This run uses the IHP SG13G2 PDK with a modified .lib file. The gates' delay, capacitance and power values were changed, so the results differ from those of the original IHP SG13G2. The other PDK files (.lef, .gds, wire RC) are unchanged.

**src/rtl/bcd_display_scanner.sv**
```systemverilog
// Four-digit multiplexed BCD display driver: accepts a 14-bit binary value,
// converts it with a sequential double-dabble, and scans the result digit by digit.
module bcd_display_scanner #(
    parameter int unsigned SCAN_DIV = 1000,
    parameter bit          BLANK_LZ = 1'b1
) (
    input  logic        clk,
    input  logic        rst,
    input  logic        in_valid,
    output logic        in_ready,
    input  logic [13:0] in_value,
    output logic        ovf,
    output logic [3:0]  digit_out,
    output logic [3:0]  digit_sel
);

    localparam logic [0:0]  IDLE     = 1'b0;
    localparam logic [0:0]  CONV     = 1'b1;
    localparam logic [13:0] MAX_VAL  = 14'd9999;
    localparam logic [15:0] DIV_LAST = 16'(SCAN_DIV - 1);
    localparam logic [3:0]  LAST_BIT = 4'd13;

    logic [0:0]  state_q, state_d;
    logic [13:0] bin_q, bin_d;
    logic [15:0] bcd_q, bcd_d;
    logic [3:0]  cnt_q, cnt_d;
    logic [15:0] disp_q, disp_d;
    logic        ovf_q, ovf_d;
    logic [15:0] presc_q, presc_d;
    logic [1:0]  idx_q, idx_d;

    logic [15:0] bcd_adj;
    logic [29:0] dabble;
    logic [3:0]  blank;

    // Add-3 correction on every BCD group ahead of the shift.
    generate
        for (genvar gi = 0; gi < 4; gi++) begin : g_adj
            assign bcd_adj[gi*4 +: 4] = (bcd_q[gi*4 +: 4] >= 4'd5) ?
                                        (bcd_q[gi*4 +: 4] + 4'd3) : bcd_q[gi*4 +: 4];
        end
    endgenerate

    assign dabble = {bcd_adj, bin_q} << 1;

    always_comb begin
        state_d = state_q;
        bin_d   = bin_q;
        bcd_d   = bcd_q;
        cnt_d   = cnt_q;
        disp_d  = disp_q;
        ovf_d   = ovf_q;
        case (state_q)
            IDLE: begin
                if (in_valid) begin
                    state_d = CONV;
                    bin_d   = (in_value > MAX_VAL) ? MAX_VAL : in_value;
                    ovf_d   = (in_value > MAX_VAL);
                    bcd_d   = 16'h0000;
                    cnt_d   = 4'd0;
                end
            end
            CONV: begin
                bin_d = dabble[13:0];
                bcd_d = dabble[29:14];
                cnt_d = cnt_q + 4'd1;
                // The last shift result goes straight to the display on the same edge.
                if (cnt_q == LAST_BIT) begin
                    disp_d  = dabble[29:14];
                    state_d = IDLE;
                end
            end
            default: state_d = IDLE;
        endcase
    end

    always_comb begin
        presc_d = presc_q + 16'd1;
        idx_d   = idx_q;
        if (presc_q == DIV_LAST) begin
            presc_d = 16'd0;
            idx_d   = idx_q + 2'd1;
        end
    end

    always_ff @(posedge clk or posedge rst) begin
        if (rst) begin
            state_q <= IDLE;
            bin_q   <= 14'd0;
            bcd_q   <= 16'd0;
            cnt_q   <= 4'd0;
            disp_q  <= 16'd0;
            ovf_q   <= 1'b0;
            presc_q <= 16'd0;
            idx_q   <= 2'd0;
        end else begin
            state_q <= state_d;
            bin_q   <= bin_d;
            bcd_q   <= bcd_d;
            cnt_q   <= cnt_d;
            disp_q  <= disp_d;
            ovf_q   <= ovf_d;
            presc_q <= presc_d;
            idx_q   <= idx_d;
        end
    end

    // A digit is blank when it and every more significant digit are zero.
    assign blank[0] = 1'b0;
    generate
        for (genvar gi = 1; gi < 4; gi++) begin : g_blank
            assign blank[gi] = BLANK_LZ && (disp_q[15:gi*4] == '0);
        end
    endgenerate

    assign in_ready  = (state_q == IDLE);
    assign ovf       = ovf_q;
    assign digit_sel = 4'b0001 << idx_q;
    assign digit_out = blank[idx_q] ? 4'hF : disp_q[{idx_q, 2'b00} +: 4];

endmodule

```
**config.mk**
```make
export PLATFORM = ihp-sg13g2
export DESIGN_NAME = bcd_display_scanner
export DESIGN_NICKNAME = d
export VERILOG_FILES = /design/src/rtl/bcd_display_scanner.sv
export SDC_FILE = /design/constraint.sdc
export NUM_CORES = 1
export LEC_CHECK = 0
export BUFFER_PORTS_ARGS = -buffer_cell sg13g2_buf_1
export CAP_MARGIN = 5
export CORE_MARGIN = 18
export CORE_UTILIZATION = 30
export CTS_CLUSTER_SIZE = 7
export DETAILED_ROUTE_END_ITERATION = 6
export GPL_TIMING_DRIVEN = 0
export LIB_FILES = /design/modified/sg13g2_stdcell_typ_1p20V_25C.lib
export PLACE_DENSITY = 0.57
export SLEW_MARGIN = 10
export SYNTH_ARGS = -nofsm -noshare
export SYNTH_HDL_FRONTEND = slang
export SYNTH_SLANG_ARGS = --single-unit
```
**constraint.sdc**
```tcl
create_clock -name clk -period 1.7 [get_ports clk]
set_input_delay 0.34 -clock clk [delete_from_list [all_inputs] [get_ports clk]]
set_output_delay 0.34 -clock clk [all_outputs]
set_load 0.1 [all_outputs]
```
**ihp-sg13g2_excerpts/config.mk**
```make
# Some lines of ihp-sg13g2/config.mk
# The design's config.mk overrides what is set with ?=.
export DONT_USE_CELLS += \
sg13g2_lgcp_1 \
sg13g2_sighold \
sg13g2_slgcp_1 \
sg13g2_dfrbp_2
export IO_PLACER_V ?= Metal2
export IO_PLACER_H ?= Metal3
export CORE_MARGIN ?= 17.5
export PLACE_DENSITY ?= 0.65
export MIN_ROUTING_LAYER    ?= Metal2
export MAX_ROUTING_LAYER    ?= Metal5
```
**ihp-sg13g2_excerpts/tech.lef**
```lef
# Some lines of ihp-sg13g2/lef/sg13g2_tech.lef
LAYER Metal1
  TYPE ROUTING ;
  DIRECTION HORIZONTAL ;
  PITCH 0.42 ;
  WIDTH 0.16 ;
END Metal1
LAYER Metal2
  TYPE ROUTING ;
  DIRECTION VERTICAL ;
  PITCH 0.48 ;
  WIDTH 0.20 ;
END Metal2
LAYER Metal3
  TYPE ROUTING ;
  DIRECTION HORIZONTAL ;
  PITCH 0.42 ;
  WIDTH 0.20 ;
END Metal3
LAYER Metal4
  TYPE ROUTING ;
  DIRECTION VERTICAL ;
  PITCH 0.48 ;
  WIDTH 0.20 ;
END Metal4
LAYER Metal5
  TYPE ROUTING ;
  DIRECTION HORIZONTAL ;
  PITCH 0.42 ;
  WIDTH 0.20 ;
END Metal5
# Some lines of ihp-sg13g2/lef/sg13g2_stdcell.lef
SITE CoreSite
  CLASS CORE ;
  SIZE 0.48 BY 3.78 ;
END CoreSite
```
**ihp-sg13g2_excerpts/setRC.tcl**
```tcl
# Some lines of ihp-sg13g2/setRC.tcl
# Resistance in kohm and capacitance in pF, per um of wire. Final timing uses extracted values instead.
set_layer_rc -layer Metal2 -resistance 2.53519E-03 -capacitance 1.69121E-04
set_layer_rc -layer Metal3 -resistance 1.54329E-03 -capacitance 1.82832E-04
set_layer_rc -layer Metal4 -resistance 6.31424E-04 -capacitance 1.66454E-04
set_layer_rc -layer Metal5 -resistance 6.84051E-04 -capacitance 8.57431E-05
set_wire_rc -signal -resistance 2.07259E-03 -capacitance 1.73072E-04
set_wire_rc -clock -resistance 2.48603E-03 -capacitance 1.44812E-04
```
**ihp-sg13g2_excerpts/modified/cells.lib**
```liberty
/* modified .lib (not the original values) */
/* An excerpt, not the whole library; the values are the modified ones that the flow read. Cells:
   for some kinds of gate, the type with the most total area after synthesis (run 1). Some cells of
   the worst setup path after layout (run 1) are included. Some of that path's arcs have their delay
   table, with only the index points near the path's slews and loads. The other tables are samples,
   cut to their first index points. Everything else is left out. */
/* /design/modified/sg13g2_stdcell_typ_1p20V_25C.lib (modified) */
library (sg13g2_stdcell_typ_1p20V_25C) {
  delay_model : table_lookup;
  capacitive_load_unit (1,pf);
  leakage_power_unit : "1pW";
  time_unit : "1ns";
  voltage_unit : "1V";
  nom_voltage : 1.2;
  power_lut_template (POWER_7x7ds1) {
    variable_1 : input_transition_time;
    variable_2 : total_output_net_capacitance;
  }
  lu_table_template (TIMING_DELAY_7x7ds1) {
    variable_1 : input_net_transition;
    variable_2 : total_output_net_capacitance;
  }
  power_lut_template (passive_POWER_7x1ds1) {
    variable_1 : input_transition_time;
  }
  cell (sg13g2_a21oi_1) {
    area : 9.072;
    cell_leakage_power : 83.5682;
    pin (Y) {
      direction : "output";
      function : "!((A1*A2)+B1)";
      timing () {
        related_pin : "A1";
        timing_sense : negative_unate;
        timing_type : combinational;
        cell_rise (TIMING_DELAY_7x7ds1) {
          index_1 ("0.0186, 0.0966");
          index_2 ("0.001, 0.0234");
          values ( \
            "0.0389355, 0.148323", \
            "0.0602977, 0.175264" \
          );
        }
      }
    }
    pin (A1) {
      direction : "input";
      capacitance : 0.00289336;
    }
    pin (A2) {
      direction : "input";
      capacitance : 0.00292751;
    }
    pin (B1) {
      direction : "input";
      capacitance : 0.00276316;
    }
  }
  cell (sg13g2_and2_1) {
    area : 9.072;
    cell_leakage_power : 101.831;
    pin (X) {
      direction : "output";
      function : "(A*B)";
      timing () {
        related_pin : "A";
        timing_sense : positive_unate;
        timing_type : combinational;
        cell_rise (TIMING_DELAY_7x7ds1) {
          index_1 ("0.174, 0.3294, 0.6408");
          index_2 ("0.001, 0.0234");
          values ( \
            "0.098081, 0.15596", \
            "0.122562, 0.182833", \
            "0.155205, 0.221431" \
          );
        }
      }
    }
    pin (A) {
      direction : "input";
      capacitance : 0.00259341;
    }
    pin (B) {
      direction : "input";
      capacitance : 0.00258684;
    }
  }
  cell (sg13g2_buf_1) {
    area : 7.2576;
    cell_leakage_power : 91.5631;
    pin (X) {
      direction : "output";
      function : "A";
      timing () {
        related_pin : "A";
        timing_sense : positive_unate;
        timing_type : combinational;
        cell_rise (TIMING_DELAY_7x7ds1) {
          index_1 ("0.0186, 0.0966");
          index_2 ("0.039, 0.0648, 0.108");
          values ( \
            "0.136646, 0.198504, 0.301833", \
            "0.165872, 0.227633, 0.331121" \
          );
        }
      }
    }
    pin (A) {
      direction : "input";
      capacitance : 0.00233129;
    }
  }
  cell (sg13g2_buf_2) {
    area : 9.072;
    pin (X) {
      direction : "output";
      function : "A";
      timing () {
        related_pin : "A";
        timing_sense : positive_unate;
        timing_type : combinational;
        cell_rise (TIMING_DELAY_7x7ds1) {
          index_1 ("0.0186, 0.0966");
          index_2 ("0.001, 0.0468, 0.078, 0.1296, 0.216");
          values ( \
            "0.0482187, 0.108534, 0.146172, 0.208049, 0.311591", \
            "0.0804172, 0.141662, 0.179258, 0.241093, 0.344435" \
          );
        }
      }
    }
    pin (A) {
      direction : "input";
      capacitance : 0.00269784;
    }
  }
  cell (sg13g2_dfrbpq_1) {
    area : 48.9888;
    cell_leakage_power : 444.149;
    pin (Q) {
      direction : "output";
      function : "IQ";
      timing () {
        related_pin : "CLK";
        timing_sense : non_unate;
        timing_type : rising_edge;
        cell_rise (TIMING_DELAY_7x7ds1) {
          index_1 ("0.0186, 0.0966");
          index_2 ("0.001, 0.0234, 0.039");
          values ( \
            "0.175069, 0.248143, 0.296657", \
            "0.217149, 0.290866, 0.33951" \
          );
        }
      }
    }
    pin (CLK) {
      direction : "input";
      capacitance : 0.00229883;
      internal_power () {
        rise_power (passive_POWER_7x1ds1) {
          index_1 ("0.0186, 0.0966");
          values ( \
            "0.00961072, 0.00927463" \
          );
        }
      }
    }
    pin (D) {
      direction : "input";
      capacitance : 0.00117828;
    }
    pin (RESET_B) {
      direction : "input";
      capacitance : 0.00422193;
    }
    ff (IQ,IQN) {
      clear : "RESET_B'";
      clocked_on : "CLK";
      next_state : "D";
    }
  }
  cell (sg13g2_inv_1) {
    area : 5.4432;
    cell_leakage_power : 57.3329;
    pin (Y) {
      direction : "output";
      function : "!(A)";
      timing () {
        related_pin : "A";
        timing_sense : negative_unate;
        timing_type : combinational;
        cell_rise (TIMING_DELAY_7x7ds1) {
          index_1 ("0.0186, 0.0966, 0.174");
          index_2 ("0.001, 0.0234");
          values ( \
            "0.0193308, 0.0798031", \
            "0.0374434, 0.119736", \
            "0.0464917, 0.151368" \
          );
        }
      }
    }
    pin (A) {
      direction : "input";
      capacitance : 0.0030395;
    }
  }
  cell (sg13g2_mux2_1) {
    area : 18.144;
    cell_leakage_power : 216.778;
    pin (X) {
      direction : "output";
      function : "(!S*A0)+(S*A1)";
      timing () {
        related_pin : "A0";
        timing_sense : positive_unate;
        timing_type : combinational;
        cell_rise (TIMING_DELAY_7x7ds1) {
          index_1 ("0.0186, 0.0966, 0.174");
          index_2 ("0.001, 0.0234, 0.039");
          values ( \
            "0.0606548, 0.114873, 0.148953", \
            "0.08792, 0.142394, 0.176548", \
            "0.106474, 0.161633, 0.195897" \
          );
        }
      }
    }
    pin (A0) {
      direction : "input";
      capacitance : 0.00330885;
    }
    pin (A1) {
      direction : "input";
      capacitance : 0.00343269;
    }
    pin (S) {
      direction : "input";
      capacitance : 0.00600987;
    }
  }
  cell (sg13g2_nand2_1) {
    area : 7.2576;
    cell_leakage_power : 61.7467;
    pin (Y) {
      direction : "output";
      function : "!(A*B)";
      timing () {
        related_pin : "A";
        timing_sense : negative_unate;
        timing_type : combinational;
        cell_rise (TIMING_DELAY_7x7ds1) {
          index_1 ("0.0186, 0.0966");
          index_2 ("0.001, 0.0234, 0.039");
          values ( \
            "0.0179472, 0.0686196, 0.102776", \
            "0.0345274, 0.102315, 0.13769" \
          );
        }
      }
      internal_power () {
        related_pin : "B";
        rise_power (POWER_7x7ds1) {
          index_1 ("0.0186, 0.0966, 0.174");
          index_2 ("0.001, 0.0234");
          values ( \
            "0.00161125, 0.00173311", \
            "0.00148524, 0.00162067", \
            "0.00158133, 0.00156973" \
          );
        }
      }
    }
    pin (A) {
      direction : "input";
      capacitance : 0.00268391;
    }
    pin (B) {
      direction : "input";
      capacitance : 0.00276965;
    }
  }
  cell (sg13g2_nor2_1) {
    area : 7.2576;
    cell_leakage_power : 72.9727;
    pin (Y) {
      direction : "output";
      function : "!(A+B)";
      timing () {
        related_pin : "B";
        timing_sense : negative_unate;
        timing_type : combinational;
        cell_rise (TIMING_DELAY_7x7ds1) {
          index_1 ("0.0186, 0.0966");
          index_2 ("0.001, 0.0234");
          values ( \
            "0.0248106, 0.117519", \
            "0.0408228, 0.142232" \
          );
        }
      }
    }
    pin (A) {
      direction : "input";
      capacitance : 0.00297987;
    }
    pin (B) {
      direction : "input";
      capacitance : 0.00286068;
    }
  }
  cell (sg13g2_o21ai_1) {
    area : 9.072;
    cell_leakage_power : 78.5168;
    pin (Y) {
      direction : "output";
      function : "!((A1+A2)*B1)";
      timing () {
        related_pin : "A1";
        timing_sense : negative_unate;
        timing_type : combinational;
        cell_fall (TIMING_DELAY_7x7ds1) {
          index_1 ("0.0186, 0.0966");
          index_2 ("0.001, 0.0234");
          values ( \
            "0.0296593, 0.0904858", \
            "0.0468558, 0.112995" \
          );
        }
      }
      internal_power () {
        related_pin : "B1";
        rise_power (POWER_7x7ds1) {
          index_1 ("0.0186, 0.0966, 0.174");
          index_2 ("0.001, 0.0234");
          values ( \
            "0.00271004, 0.00353186", \
            "0.00246462, 0.00315416", \
            "0.00270189, 0.00292268" \
          );
        }
      }
    }
    pin (A1) {
      direction : "input";
      capacitance : 0.00333783;
    }
    pin (A2) {
      direction : "input";
      capacitance : 0.00330719;
    }
    pin (B1) {
      direction : "input";
      capacitance : 0.00317753;
    }
  }
  cell (sg13g2_or2_1) {
    area : 9.072;
    cell_leakage_power : 85.0223;
    pin (X) {
      direction : "output";
      function : "(A+B)";
      timing () {
        related_pin : "A";
        timing_sense : positive_unate;
        timing_type : combinational;
        cell_rise (TIMING_DELAY_7x7ds1) {
          index_1 ("0.0186, 0.0966, 0.174");
          index_2 ("0.001, 0.0234, 0.039");
          values ( \
            "0.0434024, 0.0942026, 0.127646", \
            "0.0720184, 0.123222, 0.156706", \
            "0.0904727, 0.142345, 0.175798" \
          );
        }
      }
    }
    pin (A) {
      direction : "input";
      capacitance : 0.00269094;
    }
    pin (B) {
      direction : "input";
      capacitance : 0.00250386;
    }
  }
  cell (sg13g2_xnor2_1) {
    area : 14.5152;
    cell_leakage_power : 183.081;
    pin (Y) {
      direction : "output";
      function : "!(A^B)";
      timing () {
        related_pin : "A";
        timing_sense : non_unate;
        timing_type : combinational;
        cell_rise (TIMING_DELAY_7x7ds1) {
          index_1 ("0.0186, 0.0966, 0.174");
          index_2 ("0.001, 0.0234");
          values ( \
            "0.0587478, 0.201328", \
            "0.0884928, 0.23607", \
            "0.106971, 0.266076" \
          );
        }
      }
    }
    pin (A) {
      direction : "input";
      capacitance : 0.00505961;
    }
    pin (B) {
      direction : "input";
      capacitance : 0.00457948;
    }
  }
}
```
(results with the modified .lib)
# The excerpt's cells in the synthesized netlist (run 1)
synth_cell_usage:
  columns: ["cell", "n", "area_um2"]
  rows:
  - ["dfrbpq_1", 70, 3429.2]
  - ["o21ai_1", 35, 317.5]
  - ["nand2_1", 43, 312.1]
  - ["mux2_1", 17, 308.4]
  - ["nor2_1", 35, 254.0]
  - ["xnor2_1", 17, 246.8]
  - ["a21oi_1", 26, 235.9]
  - ["buf_1", 12, 87.1]
  - ["inv_1", 15, 81.6]
  - ["or2_1", 7, 63.5]
  - ["buf_2", 4, 36.3]
  - ["and2_1", 2, 18.1]
  - ["other types (13)", 77, 941.5]
  - ["all cells", 360, 6332.1]

# Cell delays on the worst setup path of the routed design (run 1)
# With extracted wires. A load is pins plus wire; the timer also models wire resistance, so a delay can differ from the table's value at that load.
layout_path_start:
  kind: "reg-to-output"
  launch_clock_arrival_ns: 0.2495
layout_arcs:
  columns: ["cell", "pins", "edges", "wire_delay_in_ns", "input_transition_ns", "load_cap_pF", "arc_delay_ns", "out_arrival_ns"]
  rows:
  - ["dfrbpq_1", "CLK->Q", "rise->rise", 0.0000, 0.0220, 0.0044, 0.1879, 0.4374]
  - ["buf_2", "A->X", "rise->rise", 0.0000, 0.0328, 0.0070, 0.0619, 0.4994]
  - ["buf_1", "A->X", "rise->rise", 0.0000, 0.0227, 0.0709, 0.2134, 0.7128]
  - ["and2_1", "A->X", "rise->rise", 0.0012, 0.2512, 0.0092, 0.1320, 0.8459]
  - ["o21ai_1", "A1->Y", "rise->fall", 0.0001, 0.0452, 0.0035, 0.0424, 0.8884]
  - ["nor2_1", "B->Y", "fall->rise", 0.0000, 0.0299, 0.0139, 0.0810, 0.9695]
  - ["or2_1", "A->X", "rise->rise", 0.0001, 0.0914, 0.0055, 0.0804, 1.0500]
  - ["buf_2", "A->X", "rise->rise", 0.0001, 0.0262, 0.1030, 0.1779, 1.2279]
layout_capture:
  arrival_time_ns: 1.2301
  required_ns: 1.3600
  setup_slack_ns: 0.1299

(results with the modified .lib)
==> metrics.txt, run 1 <==
syn_area_per_cell 17.6 sq um; CP Data Required Time 1360 ps; multi-input combinational cell area 2700 sq um; status complete, but fails checks; global route overflow 0; Final Core Density 0.362; H-tree depth 4; wire per inst 25.6 microns; Num CTS Buffers 17; sequential area share after synthesis 0.542; Tapcells 0; pins over their fanout limit 1; Worst-Margin Slew 366 ps; crit share post-route 0.924; share of layout cells above drive strength 1 0.0616; Die Y 181 microns; RSZ-0062 raised after global routing false; CP Capture Type output pin; Slew Viols, Final 0; pin count of the biggest net entering global routing 17; n_diodes 0; total track usage 0.0476; Worst VDD drop 7.65 mV; post-CTS sizing 4; synth warn 1; flip-flop and latch area 3430 sq um; Setup TNS Final 0 ps; Post-DP HPWL 8390 microns; CP Max Fanout 8; Max clock buf depth 2; relative slew slack 0.854; Hold Crit Class input port to flip-flop; post-synthesis cell type count 25; Vias/cell 6.16; Final Setup Violations 0; P&R area growth vs syn 18.9%; non-filler cells, final 438; global-route wire length before repair 18000 microns; fill count 1335; I/O pin cnt 27; final WL 11200 microns; Setup Skew 10.7 ps; Max-cap violations 0; initial antenna violation count 0; DR iter-0 viols 171; GPL Wtd Cong 0.502; Synth Net Count 377; Nets 447; Pwr Total 7.10 mW; via count of the first global-routing pass 2934; Vias 2696; core area 20800 sq um; Hold Fails Final Rpt 0; worst skew pair latency 250 ps; Leak Pwr 546 nW; WS Path Type flip-flop to output pin; cts hold-fix bufs 0; # DRC 0; Clk Tree Root Cell buf_8; startpoint types flip-flop; total clock sinks 70; crit path from idx_q[0]; synthesized flop and latch total 70; Detailed Routing Iterations Pass 1 4; Synth Cell Area 6330 sq um; Period minus WS final 1570 ps; Pwr Density 942 nW/um^2; Data arrival, critical path 1230 ps; clock transition at the registers of the reported paths 20 ps; Die X 181 microns; Max Freq 637 MHz; placed instance count 411; Die ar. 32900 sq um; HP Start in_value[0]; worst r2r src state_q; row count 38; buffer count from post-CTS setup fixing 0; CTS tree built; Initial Util 0.304; DRT antenna net count 0; failing checks fanout limit; PortBufs 26; Synth Instances 360
[synth_stat cells]
| library cell | instances | area share |
|---|---|---|
| a21oi_1 | 26 | 0.037 |
| nor4_2 | 2 | 0.0069 |
| inv_1 | 15 | 0.013 |
| nor2_1 | 35 | 0.040 |
| nand3b_1 | 5 | 0.010 |
| or4_1 | 1 | 0.0023 |
| nor2b_1 | 3 | 0.0043 |
| buf_1 | 12 | 0.014 |
| and2_1 | 2 | 0.0029 |
| nand3_1 | 16 | 0.023 |
| nor3_1 | 9 | 0.013 |
| nor4_1 | 6 | 0.010 |
| xor2_1 | 4 | 0.0092 |
| nand4_1 | 2 | 0.0034 |
| a22oi_1 | 5 | 0.0086 |
| a21o_1 | 9 | 0.018 |
| or2_1 | 7 | 0.010 |
| buf_2 | 4 | 0.0057 |
| dfrbpq_1 | 70 | 0.54 |
| mux4_1 | 4 | 0.024 |
| o21ai_1 | 35 | 0.050 |
| xnor2_1 | 17 | 0.039 |
| nand2_1 | 43 | 0.049 |
| nand2b_1 | 11 | 0.016 |
| mux2_1 | 17 | 0.049 |
[worst paths after layout]
path | slack [ps] | end | cells past startpoint
worst max-delay path | 130 | digit_out[2] | 7
worst min-delay path | 260 | bin_q[0] | 3
worst max register to register | 600 | cnt_q[3] | 6
worst min register to register | 280 | bin_q[13] | 2
max in group asynchronous | 770 | bin_q[1] | 5
min in group asynchronous | 440 | disp_q[9] | 3
[state kept, by name (all words and copies together), names as in the netlist]
signal / cells
bcd_q: 16
bin_q: 14
idx_q: 2
disp_q: 16
presc_q: 16
ovf: 1
cnt_q: 4
state_q: 1
[cells by family after synthesis]
family	share of synthesized area
AOI/OAI and AO/OA	0.114
xor gates and xnor gates	0.0481
buffers and inverters	0.0324
DFF	0.542
muxes	0.0728
and+or+nand+nor	0.191
[critical path, cell delays in order (launching register included)]
cell and delay (ps):
dfrbpq_1 190, buf_2 60, buf_1 210, and2_1 130, o21ai_1 40, nor2_1 80
or2_1 80, buf_2 180
[layout by cell type (no fill, tap or decap), drive strengths merged, types with 3 or more instances in the layout]
cell and count:
a21o 9, a21oi 26, a22oi 5, buf 94, dfrbpq 70, inv 15, mux2 17, mux4 4
nand2 43, nand2b 11, nand3 16, nand3b 5, nor2 35, nor2b 3, nor3 9, nor4 8
o21ai 35, or2 7, xnor2 17, xor2 4
[where the power goes]
group	total, mW	internal, mW	switching, mW
Sequential	2.90	2.59	0.309
Clock	2.82	2.27	0.550
Combinational	1.38	0.612	0.764
[layout make-up]
| class | instances | share of cell area |
|---|---|---|
| inverter | 15 | 0.0108 |
| timing repair buffer | 51 | 0.0501 |
| sequential | 70 | 0.455 |
| clock buffer | 27 | 0.109 |
| multi-input combinational | 259 | 0.358 |
| buffer | 16 | 0.0164 |
[through the flow]
stage | cell area (sq um) | hold WS (ps) | worst slack, ps
2_1_floorplan | 6330 | 265 | 150
3_3_place_gp | 6520 | 273 | -461
3_5_place_dp | 6700 | 275 | 262
4_1_cts | 7530 | 251 | 96.6
5_1_grt | 7530 | 264 | 17.2
6_report | 7530 | 264 | 130
[routing by layer]
| layer | track usage | vias up | wire (microns) |
|---|---|---|---|
| Metal5 | 0 | - | 0 |
| Metal4 | 0.000818 | 0 | 128 |
| Metal3 | 0.0808 | 22 | 5400 |
| Metal2 | 0.112 | 1232 | 5690 |
| Metal1 | - | 1442 | - |
Power figures use the tool's default switching activity.
==> inputs of run 2 (changes only) <==
--- a/config.mk
+++ b/config.mk
@@ -13,7 +13,7 @@
 export DETAILED_ROUTE_END_ITERATION = 6
 export GPL_TIMING_DRIVEN = 0
 export LIB_FILES = /design/modified/sg13g2_stdcell_typ_1p20V_25C.lib
-export PLACE_DENSITY = 0.57
+export PLACE_DENSITY_LB_ADDON = 0.3
 export SLEW_MARGIN = 10
 export SYNTH_ARGS = -nofsm -noshare
 export SYNTH_HDL_FRONTEND = slang
(results with the modified .lib)
==> run 2 against run 1 <==
The run still ends with fanout limit unresolved. First-iteration DRC count shrank 25%. Power up 0.57%. Die area did not move. Combinational power hardly changed. Maximum frequency rose by 1.1%. Global-route usage up 0.12 points. Routed wire length up 2.2%. Sequential power hardly changed. Highest routed layer unchanged.
==> metrics.txt, run 2 (synthesis gave the netlist of run 1 again) <==
Vias 2741; buffer count from post-CTS setup fixing 0; Slew Viols, Final 0; crit share post-route 0.914; Die Y 181 microns; Nets 449; global-route wire length before repair 18300 microns; final WL 11500 microns; Initial Util 0.304; PortBufs 26; initial antenna violation count 0; DRT antenna net count 0; Tapcells 0; P&R area growth vs syn 19.2%; startpoint types flip-flop; Post-DP HPWL 8540 microns; fill count 1319; Period minus WS final 1550 ps; Vias/cell 6.23; share of layout cells above drive strength 1 0.0636; CP Data Required Time 1360 ps; n_diodes 0; wire per inst 26.1 microns; Die ar. 32900 sq um; Top Registers bcd_q x16, disp_q x16, presc_q x16; Die X 181 microns; Num CTS Buffers 17; Worst VDD drop 15.9 mV; Max Freq 644 MHz; failing checks fanout limit; status complete, but fails checks; via count of the first global-routing pass 2980; pin count of the biggest net entering global routing 17; final setup margin 146 ps; commonest non-fill, non-tap cells in the layout buf_1, dfrbpq_1, nand2_1; DR iter-0 viols 128; core area 20800 sq um; Leak Pwr 548 nW; CP Capture Type output pin; total clock sinks 70; Final Core Density 0.362; Detailed Routing Iterations Pass 1 4; global route overflow 0; worst skew pair latency 250 ps; Final Setup Violations 0; Clk Tree Root Cell buf_8; Data arrival, critical path 1210 ps; Worst-Margin Slew 368 ps; CTS tree built; total track usage 0.0488; RSZ-0062 raised after global routing false; Place WS 282 ps; Pwr Density 946 nW/um^2; Max clock buf depth 2; pins over their fanout limit 1; I/O pin cnt 27; clock transition at the registers of the reported paths 20 ps; row count 38; # DRC 0; Pwr Total 7.14 mW; GPL Wtd Cong 0.479; Hold Fails Final Rpt 0; dpl cell area 6720 sq um; WS Path Type flip-flop to output pin; hold slack 265 ps; Setup Skew 4.15 ps; cell area after layout 7550 sq um; Max-cap violations 0; H-tree depth 4; CP Max Fanout 8; relative slew slack 0.853; Hold Crit Class input port to flip-flop
## run 2: worst paths after layout
| path | startpoint | to | slack, ps | depth (start not counted) |
|---|---|---|---|---|
| setup / recovery | idx_q[0] | digit_out[0] | 150 | 7 |
| hold / removal | in_value[7] | bin_q[7] | 270 | 2 |
| setup reg to reg | state_q | bcd_q[3] | 580 | 6 |
| hold reg to reg | bin_q[12] | bin_q[13] | 290 | 2 |
| max in group asynchronous | rst | bin_q[8] | 720 | 6 |
| min in group asynchronous | rst | presc_q[4] | 530 | 4 |
## run 2: area by class of cell
class | count | area (sq um) | area share
Inverter | 15 | 81.6 | 0.0108
Multi-Input combinational cell | 259 | 2700 | 0.357
Timing Repair Buffer | 53 | 394 | 0.0522
Sequential cell | 70 | 3430 | 0.454
Clock buffer | 27 | 822 | 0.109
Buffer | 16 | 123 | 0.0163
## run 2: report_power, final
group | switching, mW | total [mW] | internal, mW
clock network | 0.560 | 2.83 | 2.27
logic | 0.787 | 1.40 | 0.615
registers | 0.312 | 2.90 | 2.59
## run 2: stage by stage
| step | cells | setup TNS [ps] |
|---|---|---|
| after CTS | 440 | 0 |
| final | 440 | 0 |
| after global routing | 440 | 0 |
| after detailed placement | 413 | 0 |
| after global placement | 386 | -27340 |
| after floorplan | 360 | 0 |
## run 2: worst max-delay path, stage by stage (launching register included)
cell and delay [ps]:
dfrbpq_1 180, buf_2 60, buf_1 220, and2_1 130, o21ai_1 40, nor2_1 80
or2_1 80, buf_2 180
## run 2: timing repair
item	4_1_cts	5_1_grt
gates resized for setup	0	5
hold endpoints to repair	0	0
hold buffers	0	0
setup endpoints to repair	0	5
## run 2: per-layer routing
layer | share of wire | vias to the layer above | track usage | wire length [microns]
Metal1 | - | 1450 | - | -
Metal4 | 0.011 | 0 | 0 | 124
Metal5 | 0 | - | 0 | 0
Metal3 | 0.51 | 30 | 0.0877 | 5800
Metal2 | 0.48 | 1261 | 0.110 | 5550
==> inputs of run 3 (changes only) <==
--- a/config.mk
+++ b/config.mk
@@ -7,6 +7,8 @@
 export LEC_CHECK = 0
 export BUFFER_PORTS_ARGS = -buffer_cell sg13g2_buf_1
 export CAP_MARGIN = 5
+export CELL_PAD_IN_SITES_DETAIL_PLACEMENT = 1
+export CELL_PAD_IN_SITES_GLOBAL_PLACEMENT = 1
 export CORE_MARGIN = 18
 export CORE_UTILIZATION = 30
 export CTS_CLUSTER_SIZE = 7
(results with the modified .lib)
==> run 3 against run 2 <==
The flow still finishes with violations (fanout limit). Utilization is essentially flat. Power barely moved. Sequential share of layout area increased by 0.055 points. Non-clock buffer count down 1. Largest power group unchanged. Highest routed layer unchanged.
==> metrics.txt, run 3 (synthesis gave the netlist of run 1 again) <==
status complete, but fails checks; failing checks fanout limit; Max-cap violations 0; switching share of power 0.232; row count 38; total track usage 0.0528; Max Freq 637 MHz; Num CTS Buffers 17; Worst-Margin Slew 364 ps; post-CTS sizing 4; initial antenna violation count 0; clock group share of total power 0.396; final WL 12300 microns; CP Data Required Time 1360 ps; Worst VDD drop 9.11 mV; Initial Util 0.304; Detailed Routing Iterations Pass 1 4; wire per inst 28.0 microns; P&R area growth vs syn 19.1%; H-tree depth 4; pin count of the biggest net entering global routing 17; reg2reg setup slack 570 ps; Max clock buf depth 2; Final Setup Violations 0; Leak Pwr 527 nW; Data arrival, critical path 1230 ps; CTS tree built; Worst R2R Path Depth 6; Tapcells 0; CP Max Fanout 8; buffer count from post-CTS setup fixing 0; fill count 1448; Die ar. 32900 sq um; Post-DP HPWL 9390 microns; Seq pwr share 0.407; # DRC 0; worst skew pair latency 250 ps; Logic pwr share 0.198; cts hold-fix bufs 0; WS Path Type flip-flop to output pin; I/O pin cnt 27; via count of the first global-routing pass 3066; total clock sinks 70; Vias 2745; Vias/cell 6.25; Die Y 181 microns; DRT antenna net count 0; RSZ-0062 raised after global routing false; Period minus WS final 1570 ps; GPL Wtd Cong 0.499; global route overflow 0; Clk Tree Root Cell buf_8; Pwr Density 946 nW/um^2; PortBufs 26; Setup Skew 5.41 ps; internal power 5.48 mW; Sw Pwr 1.66 mW; n_diodes 0; crit path capture in_ready; crit share post-route 0.923; Slew Viols, Final 0; Final Core Density 0.362; Hold Fails Final Rpt 0; Pwr Total 7.13 mW; WL Metal3 5730 microns; Worst R2R End cnt_q[3]; global-route wire length before repair 19900 microns; clock transition at the registers of the reported paths 20 ps; Top Registers bcd_q x16, disp_q x16, presc_q x16; Die X 181 microns; crit path from state_q; placed instance count 412; startpoint types flip-flop; commonest non-fill, non-tap cells in the layout buf_1, dfrbpq_1, nand2_1; CP Capture Type output pin; core area 20800 sq um; share of layout cells above drive strength 1 0.0615; non-filler cells, final 439; Nets 448; Metal4 wire len 64 microns; DR iter-0 viols 124; worst r2r src state_q; wl on Metal2 6510 microns; relative slew slack 0.855; Hold Crit Class input port to flip-flop; pins over their fanout limit 1
run 3: metal layers:
layer / up-vias / share of wire / track usage
Metal1: 1447 / - / -
Metal2: 1276 / 0.53 / 0.129
Metal3: 22 / 0.47 / 0.0868
Metal4: 0 / 0.0052 / 0
Metal5: - / 0 / 0
run 3: critical path: stages, from the launching register on:
cell,delay [ps]
dfrbpq_1,230
inv_1,130
buf_1,120
buf_1,170
buf_1,330
run 3: cell type report:
class                           instances  area (sq um)  area share
Multi-Input combinational cell        259          2700       0.358
Buffer                                 16           123      0.0164
Inverter                               15          81.6      0.0108
Clock buffer                           27           822       0.109
Timing Repair Buffer                   52           385      0.0510
Sequential cell                        70          3430       0.455
run 3: power by group through the flow:
stage / Combinational [mW] / Clock [mW] / Sequential [mW]
2_1_floorplan: 1.04 / 0 / 2.85
3_3_place_gp: 1.31 / 0 / 2.91
3_5_place_dp: 1.40 / 0 / 2.92
4_1_cts: 1.43 / 2.86 / 2.91
5_1_grt: 1.59 / 2.92 / 2.97
6_report: 1.41 / 2.82 / 2.90
run 3: worst min path at each step:
stage	startpoint	endpoint	slack [ps]	cells past startpoint
after global placement	bin_q[12]	bin_q[13]	280	2
after CTS	in_value[7]	bin_q[7]	260	2
after global routing	in_value[7]	bin_q[7]	260	2
final	in_value[5]	bin_q[5]	270	2
after detailed placement	bin_q[12]	bin_q[13]	280	2
after floorplan	bin_q[12]	bin_q[13]	270	2
run 3: per-stage QoR:
step	instance area, sq um	setup WS, ps	TNS (ps)	hold WS, ps
after floorplan	6330	150	0	265
after global placement	6520	-416	-28390	279
after detailed placement	6710	272	0	276
after CTS	7540	93.0	0	259
after global routing	7540	23.2	0	256
final	7540	130	0	267
